**src/rtl/spi_prefetch_fifo_if.sv**
```systemverilog
// spi_prefetch_fifo_if: handshake bundle between the flash controller, the prefetch FIFO and its consumer
//   master: drives start_read, stop_read, spi_data, spi_busy, pop; observes the FIFO outputs
//   slave : the FIFO; drives spi_continue, data_out, empty, full, level, underflow
interface spi_prefetch_fifo_if #(
   parameter int DATA_WIDTH_BYTES = 2,
   parameter int DEPTH = 4,
   parameter int LW = $clog2(DEPTH + 1)
);
   localparam int W = 8 * DATA_WIDTH_BYTES;
   logic start_read, stop_read, spi_busy, spi_continue, pop, empty, full, underflow;
   logic [W-1:0] spi_data, data_out;
   logic [LW-1:0] level;
   modport master (
      output start_read, stop_read, spi_data, spi_busy, pop,
      input spi_continue, data_out, empty, full, level, underflow
   );
   modport slave (
      input start_read, stop_read, spi_data, spi_busy, pop,
      output spi_continue, data_out, empty, full, level, underflow
   );
endinterface

```
**src/rtl/spi_prefetch_fifo.sv**
```systemverilog
// spi_prefetch_fifo: DEPTH-entry prefetch ring buffer between the SPI flash controller and the RLE consumer
//   clk, rstn : clock, asynchronous active-low reset
//   bus       : slave side of spi_prefetch_fifo_if (start/stop, controller data/busy/continue,
//               consumer pop/data_out, status empty/full/level/underflow)
module spi_prefetch_fifo #(
   parameter int DATA_WIDTH_BYTES = 2,
   parameter int DEPTH = 4,
   parameter int LW = $clog2(DEPTH + 1)
) (
   input logic clk,
   input logic rstn,
   spi_prefetch_fifo_if.slave bus
);
   localparam int W = 8 * DATA_WIDTH_BYTES;
   localparam int PW = $clog2(DEPTH);
   typedef enum logic [1:0] {IDLE, WAIT, READY} state_t;
   state_t state, state_nx;
   logic [W-1:0] mem [DEPTH];
   logic [PW-1:0] wr_ptr, rd_ptr, wr_ptr_nx, rd_ptr_nx;
   logic [LW-1:0] level, level_nx;
   logic [LW:0] occ;
   logic [W-1:0] data_out, data_out_nx;
   logic underflow, underflow_nx, empty, full;
   logic flush, push, do_pop, issue;
   always_comb begin
      flush = bus.start_read | bus.stop_read;
      push = (state == WAIT) & ~bus.spi_busy & ~flush;
      do_pop = bus.pop & ~flush & (level != '0);
      occ = {1'b0, level} + (LW+1)'(push) - (LW+1)'(do_pop);
      // the word requested now is reserved by requiring room after this cycle's push/pop
      issue = (state == READY) & ~flush & (occ < (LW+1)'(DEPTH));
      state_nx = bus.stop_read ? IDLE : bus.start_read ? WAIT : push ? READY : issue ? WAIT : state;
      wr_ptr_nx = flush ? '0 : wr_ptr + PW'(push);
      rd_ptr_nx = flush ? '0 : rd_ptr + PW'(do_pop);
      level_nx = flush ? '0 : occ[LW-1:0];
      underflow_nx = (bus.start_read & ~bus.stop_read) ? 1'b0 : underflow | (bus.pop & ~flush & (level == '0));
      // bypass the word being written when it becomes the new head
      data_out_nx = (push & (wr_ptr == rd_ptr_nx)) ? bus.spi_data : mem[rd_ptr_nx];
   end
   always_ff @(posedge clk or negedge rstn) begin
      if (!rstn) begin
         state <= IDLE;
         wr_ptr <= '0;
         rd_ptr <= '0;
         level <= '0;
         data_out <= '0;
         underflow <= 1'b0;
         empty <= 1'b1;
         full <= 1'b0;
      end else begin
         state <= state_nx;
         wr_ptr <= wr_ptr_nx;
         rd_ptr <= rd_ptr_nx;
         level <= level_nx;
         data_out <= data_out_nx;
         underflow <= underflow_nx;
         empty <= (level_nx == '0);
         full <= (level_nx == LW'(DEPTH));
      end
   end
   always_ff @(posedge clk) begin
      if (push) mem[wr_ptr] <= bus.spi_data;
   end
   assign bus.spi_continue = issue;
   assign bus.data_out = data_out;
   assign bus.empty = empty;
   assign bus.full = full;
   assign bus.level = level;
   assign bus.underflow = underflow;
endmodule

```
**src/flat_wrapper.sv**
```systemverilog
// flat-port wrapper written by rule: the top's interface ports become plain ports
module spi_prefetch_fifo_flat 
#(
   parameter int DATA_WIDTH_BYTES = 2,
   parameter int DEPTH = 4,
   parameter int LW = $clog2(DEPTH + 1)
)
  (clk, rstn, bus_start_read, bus_stop_read, bus_spi_data, bus_spi_busy, bus_pop, bus_spi_continue, bus_data_out, bus_empty, bus_full, bus_level, bus_underflow);
  spi_prefetch_fifo_if #(.DATA_WIDTH_BYTES(DATA_WIDTH_BYTES), .DEPTH(DEPTH), .LW(LW)) bus_i ();
  input logic clk;
  input logic rstn;
  input wire logic [$bits(bus_i.start_read)-1:0] bus_start_read;
  input wire logic [$bits(bus_i.stop_read)-1:0] bus_stop_read;
  input wire logic [$bits(bus_i.spi_data)-1:0] bus_spi_data;
  input wire logic [$bits(bus_i.spi_busy)-1:0] bus_spi_busy;
  input wire logic [$bits(bus_i.pop)-1:0] bus_pop;
  output wire logic [$bits(bus_i.spi_continue)-1:0] bus_spi_continue;
  output wire logic [$bits(bus_i.data_out)-1:0] bus_data_out;
  output wire logic [$bits(bus_i.empty)-1:0] bus_empty;
  output wire logic [$bits(bus_i.full)-1:0] bus_full;
  output wire logic [$bits(bus_i.level)-1:0] bus_level;
  output wire logic [$bits(bus_i.underflow)-1:0] bus_underflow;
  assign bus_i.start_read = bus_start_read;
  assign bus_i.stop_read = bus_stop_read;
  assign bus_i.spi_data = bus_spi_data;
  assign bus_i.spi_busy = bus_spi_busy;
  assign bus_i.pop = bus_pop;
  assign bus_spi_continue = bus_i.spi_continue;
  assign bus_data_out = bus_i.data_out;
  assign bus_empty = bus_i.empty;
  assign bus_full = bus_i.full;
  assign bus_level = bus_i.level;
  assign bus_underflow = bus_i.underflow;
  spi_prefetch_fifo #(.DATA_WIDTH_BYTES(DATA_WIDTH_BYTES), .DEPTH(DEPTH), .LW(LW)) u_core (.clk(clk), .rstn(rstn), .bus(bus_i));
endmodule
```
**config.mk**
```make
export PLATFORM = asap7
export DESIGN_NAME = spi_prefetch_fifo_flat
export DESIGN_NICKNAME = d
export VERILOG_FILES = /design/src/rtl/spi_prefetch_fifo_if.sv /design/src/rtl/spi_prefetch_fifo.sv /design/src/flat_wrapper.sv
export SDC_FILE = /design/constraint.sdc
export NUM_CORES = 1
export LEC_CHECK = 0
export ABC_AREA = 1
export ABC_CLOCK_PERIOD_IN_PS = 470
export BUFFER_PORTS_ARGS = -buffer_cell BUFx2_ASAP7_75t_R
export CORE_MARGIN = 1
export CORE_UTILIZATION = 40
export CORNER = TC
export DETAILED_ROUTE_END_ITERATION = 12
export PLACE_DENSITY_LB_ADDON = 0.12
export SYNTH_ARGS = -nofsm -noshare
export SYNTH_HDL_FRONTEND = slang
export SYNTH_SLANG_ARGS = --single-unit
export TNS_END_PERCENT = 50
```
**constraint.sdc**
```tcl
# times in ps, capacitances in fF
create_clock -name clk -period 470 [get_ports clk]
set_input_delay 70.5 -clock clk [delete_from_list [all_inputs] [get_ports clk]]
set_output_delay 70.5 -clock clk [all_outputs]
set_load 5 [all_outputs]
```
# Word level (Yosys, flattened, before mapping)
# Memory sizes are Yosys's and may differ from the RTL's. A register that Yosys moved wholly into a read port is not among the register bits.
# Index checks and enable logic that the tools add are counted.
# totals
regBits	12
mem_bits_rw	64
output_inout_bits	23
elab_cells	44
mem_count	1
# memory_table
name	depth	word_bits	rd	rd_clocked_by_memory_dff	wr	line_no	text
u_core.mem	4	16	1	1	1	spi_prefetch_fifo.sv:18	logic [W-1:0] mem [DEPTH];
# op_classes
addsub	4
magnitude_cmp	1
eq_ne	3
n_mux	10
bitwise	13
n_reduce_logical	5
# ops
op	n
2-to-1 mux 2 bit	6
bitwise AND 1 bit	8
zero test 3 bit	2
adder 2 x 1 -> 2 bit	2
adder 3 x 1 -> 4 bit	1
less-than comparator 4 x 3 -> 1 bit (second input constant)	1
nonzero test 4 bit	1
subtractor 4 x 1 -> 4 bit	1
equality test 3 bit (second input constant)	1
2-to-1 mux 1 bit	3
2-to-1 mux 3 bit	1
inverter 1 bit	3
nonzero test 3 bit	1
equality test 2 x 1 -> 1 bit (second input constant)	1
equality test 2 bit (second input constant)	1
bitwise OR 1 bit	2
zero test 1 bit	1

# Depth between registers and ports, before layout
# logic_depth
ltp_word	11
ltp_mapped	11
ltp_nobuf	10

# Least setup slack after synthesis
# Ideal clock, no wire load.
# synth_path
path_type	register to register
start	register u_core.rd_ptr[0]
end	register u_core.data_out[10] (netlist: u_core.bus.data_out[10]), read port of u_core.mem
setup_ps	20.7
arrival_time_ps	328.7
t_required_ps	449.3
setup_slack_ps	120.6
stages_incl_launch_ff	9
path_buffers	1
period_less_slack_ps	349.4
cell_sequence	DFFASRHQNx1 > INVx1 > NAND3x1 > AND2x2 > OAI21x1 > NAND2x1 > BUFx2 > NOR3x1 > NOR2x1
# synth_between
elab_chain_len	2
# synth_rtl
element	line_no	text
start, declared	spi_prefetch_fifo.sv:19	logic [PW-1:0] wr_ptr, rd_ptr, wr_ptr_nx, rd_ptr_nx;
start signal, assigned	spi_prefetch_fifo.sv:53	rd_ptr <= rd_ptr_nx;
adder 2 x 1 -> 2 bit	spi_prefetch_fifo.sv:34	rd_ptr_nx = flush ? '0 : rd_ptr + PW'(do_pop);
2-to-1 mux 2 bit	spi_prefetch_fifo.sv:34	
end, declared	spi_prefetch_fifo.sv:22	logic [W-1:0] data_out, data_out_nx;
# Every way passes these cells.
# A chain may end at the register's enable or synchronous reset.

# Final worst setup path
# layout_path
start	register u_core.level[1] (netlist: u_core.bus.level[1])
end	output bus_spi_continue
# layout_between
elab_chain_len	5
elab_cells_between_ends	6
# layout_rtl
element	line_no	text
start, declared	spi_prefetch_fifo.sv:20	logic [LW-1:0] level, level_nx;
start signal, assigned	spi_prefetch_fifo.sv:54	level <= level_nx;
parallel branches: the longest is 2 deep, another holds adder 3 x 1 -> 4 bit	--	
subtractor 4 x 1 -> 4 bit (*)	spi_prefetch_fifo.sv:29	occ = {1'b0, level} + (LW+1)'(push) - (LW+1)'(do_pop);
less-than comparator 4 x 3 -> 1 bit (*)	spi_prefetch_fifo.sv:31	issue = (state == READY) & ~flush & (occ < (LW+1)'(DEPTH));
bitwise AND 1 bit (*)	spi_prefetch_fifo.sv:31	
end, declared	flat_wrapper.sv:17	output wire logic [$bits(bus_i.spi_continue)-1:0] bus_spi_continue;
# Mark *: on every way between the ends.

==> results.yml <==
final_layout:
  drive_gt1_share_pct: 17.3
  area.sequential_um2: 29.3
  diodes: 0
  multi_input_comb_area_um2: 39.1
  nFillCells: 936
  area_delta_synth_final_pct: 11.1
  nNetsFinal: 617
drt:
  drtIter0Drc: 88
  dr.pass1.iters: 3
  drc: 0
  vias: 4541
  drt-total-wl_mm: 1.40
  vias_per_cell: 6.51
  drt.antenna.violating_nets: 0
  routedWlPerCell_um: 2.00
setup_path:
  setup.worst_path.start: "u_core.bus.level[1]"
  critical-path-top-cell-by-count: "NAND2x1"
  worstPathRequired_ps: 400
  r2r_start: "u_core.bus.level[1]"
  cp_num_buf_inv: 2
  crit_path_max_incr_delay_ps: 92
  end_kind: "primary output"
  worstPathMaxFanout: 7
  r2r_setup_slack_ps: 104
  crit_path_start_kind: "register"
  critPathKind: "register to primary output"
  cpMaxStageDelayCell: "DFFASRHQNx1"
  reg2reg_to: "u_core.bus.data_out[4]"
  path_cells: "AND3x4, NOR2x2, NAND2x1, NAND2x1, INVx1, AOI21x1, NAND2x1, AOI21x1, BUFx2"
  cp_top_family: "simple AND/OR/NAND/NOR gates"
  worstPathArrival_ps: 373
  reg2regPathDepth: 9
hold_path:
  hp-class: "input pin to register"
  holdPathEnd: "u_core.bus.underflow"
  min-delay-start: "bus_start_read"
  hold_depth: 2
global_route:
  grt_pass1_wl_mm: 2.28
  grt_pass1_vias: 4405
  grt_start_max_net_pins: 33
  grt.overflow.total: 0
  grtUsageTotal_pct: 7.46
floorplan:
  initial_core_util_pct: 40.9
  num_rows: 49
  die_h_um: 15.5
  dieArea_um2: 240
  core_um2: 178
  ios: 45
  chipWidth_um: 15.5
timing:
  setup_ws_ps: 26.6
  skew_ps: 3.82
  relSlewSlack_pct: 53.1
  tightest_slew_ps: 150
  whs_ps: 19.8
  rsz0062_at_grt: "no"
  tns_ps: 0
  timing.fmax_mhz: 2260
  post-route-period-util_pct: 94.3
  setup_viol: 0
  period_needed_ps: 443
  hold_viol: 0
  drv_slew: 0
clocking:
  cts_root_buf: "BUFx4"
  cts_tree: "built"
  htree_levels: 3
  insertion_delay_ps: 65
  clockBufferDepth: 2
  cts.clk_slew.worst_paths_ps: 27
  postCtsSetupBuffers: 0
  cts_resized: 0
  cts_sinks: 92
  cts_buffers: 9
  hold_buffers: 0
place:
  io_buffers: 44
  gp_congestion: 0.546
  pre_cts_slack_ps: 68.2
  place_hpwl_um: 911
synthesis:
  syn_avg_cell_area_um2: 0.138
  yosysSeqAreaShare_pct: 40.2
  synthFlopType: "DFFHQNx1"
  synth.distinct_cells: 24
  synth.top_cell.area_share_pct: 25.6
  synth_commonest_cells: "NOR2x1 (114), AO21x1 (65), DFFHQNx1 (64)"
  yosys_warnings: 1
  synth_area_um2: 72.8
  synth_top_cell_by_area: "DFFHQNx1"
  yosys-top-cells-area: "DFFHQNx1 (26%), DFFASRHQNx1 (15%), NOR2x1 (14%), NOR3x1 (11%), AO21x1 (7.8%)"
  ys_ff_latch: 92
  netlist_instances: 528
  post-synth-top-count-cell: "NOR2x1"
  postSynth.asyncResetShare_pct: 30.4
power_and_ir_drop:
  power_density_nw_per_um2: 6740
  irDropWorstVdd_mv: 1.78
  total_power_mw: 0.546
  leakage_nw: 62.0
outcome:
  status: "finished, final reports clean"
job:
  maxCapViolCount: 0
-- logic make-up (layout without fill, tap and decap cells) --
logic type,count (synthesis),after routing,share of synthesized area [%]
AND/OR/NAND/NOR,225,225,34.0
AO/OA/AOI/OAI,135,135,19.0
flip-flops,92,92,40.2
buffers and inverters,72,117,6.10
XOR/XNOR,3,3,0.661
other,1,28,0.0600
-- worst register-to-register path, stage by stage (launching register included) --
cell and delay, ps:
DFFASRHQNx1 92, AND3x4 46, NOR2x2 21, NOR2x2 19, INVx3 11, AO21x1 25
NAND2x2 13, NOR2x2 69, NOR2x1 36, NOR2x1 15
-- where the power goes --
part	leakage (nW)	internal, mW	switching [mW]
combinational	41.1	0.0537	0.0757
sequential	18.5	0.252	0.0163
clock	2.37	0.0690	0.0788
total	62.0	0.375	0.171
-- routing by layer --
layer / wire length (µm) / share of wire [%] / track usage [%] / vias up
M1: - / - / - / 1818
M2: 598 / 43 / 17.3 / 2536
M3: 687 / 49 / 15.1 / 148
M4: 70 / 5.0 / 1.44 / 39
M5: 41 / 2.9 / 2.41 / 0
M6: 0 / 0 / 0 / 0
M7: 0 / 0 / 0 / -
-- layout by cell type (no fill, tap or decap), drive strengths merged --
cell and count:
AND2 4, DFFASRHQN 28, DFFHQN 64, NAND2 31, TIEHI 28, XOR2 3
NOR2 128, AOI21 24, OA21 2, AND3 7, INV 42, NOR3 49
AOI22 1, OAI21 43, AO21 65, NAND3 6, BUF 75
-- registers in the layout, indices dropped and copies added (netlist names) --
name / count
u_core.bus.underflow: 1
u_core.mem: 64
u_core.wr_ptr: 2
u_core.bus.level: 3
u_core.bus.full: 1
u_core.bus.empty: 1
u_core.rd_ptr: 2
u_core.bus.data_out: 16
u_core.state: 2
-- metrics by stage --
step	util [%]	area, µm²	instances
6_report	45.5	80.9	698
3_5_place_dp	44.4	79.0	682
4_1_cts	45.5	80.9	698
3_3_place_gp	44.4	79.0	682
2_1_floorplan	-	74.0	555
5_1_grt	45.5	80.9	698
-- layout make-up --
| type | instances | area share [%] |
|---|---|---|
| Clock buffer | 14 | 2.13 |
| Sequential cell | 92 | 36.2 |
| Tie cell | 28 | 1.51 |
| Multi-Input combinational cell | 363 | 48.3 |
| Tap cell | 98 | 3.53 |
| Clock inverter | 2 | 0.216 |
| Inverter | 40 | 2.20 |
| Timing Repair Buffer | 61 | 5.95 |
-- worst max-delay path by stage --
stage,endpoint,slack [ps],cells after the start
after floorplan,u_core.bus.data_out[10],121,8
after global placement,bus_spi_continue,70,11
after detailed placement,bus_spi_continue,68,11
after CTS,bus_spi_continue,25,9
after global routing,bus_spi_continue,9,9
final,bus_spi_continue,27,9
(Power assumes the default switching activity.)
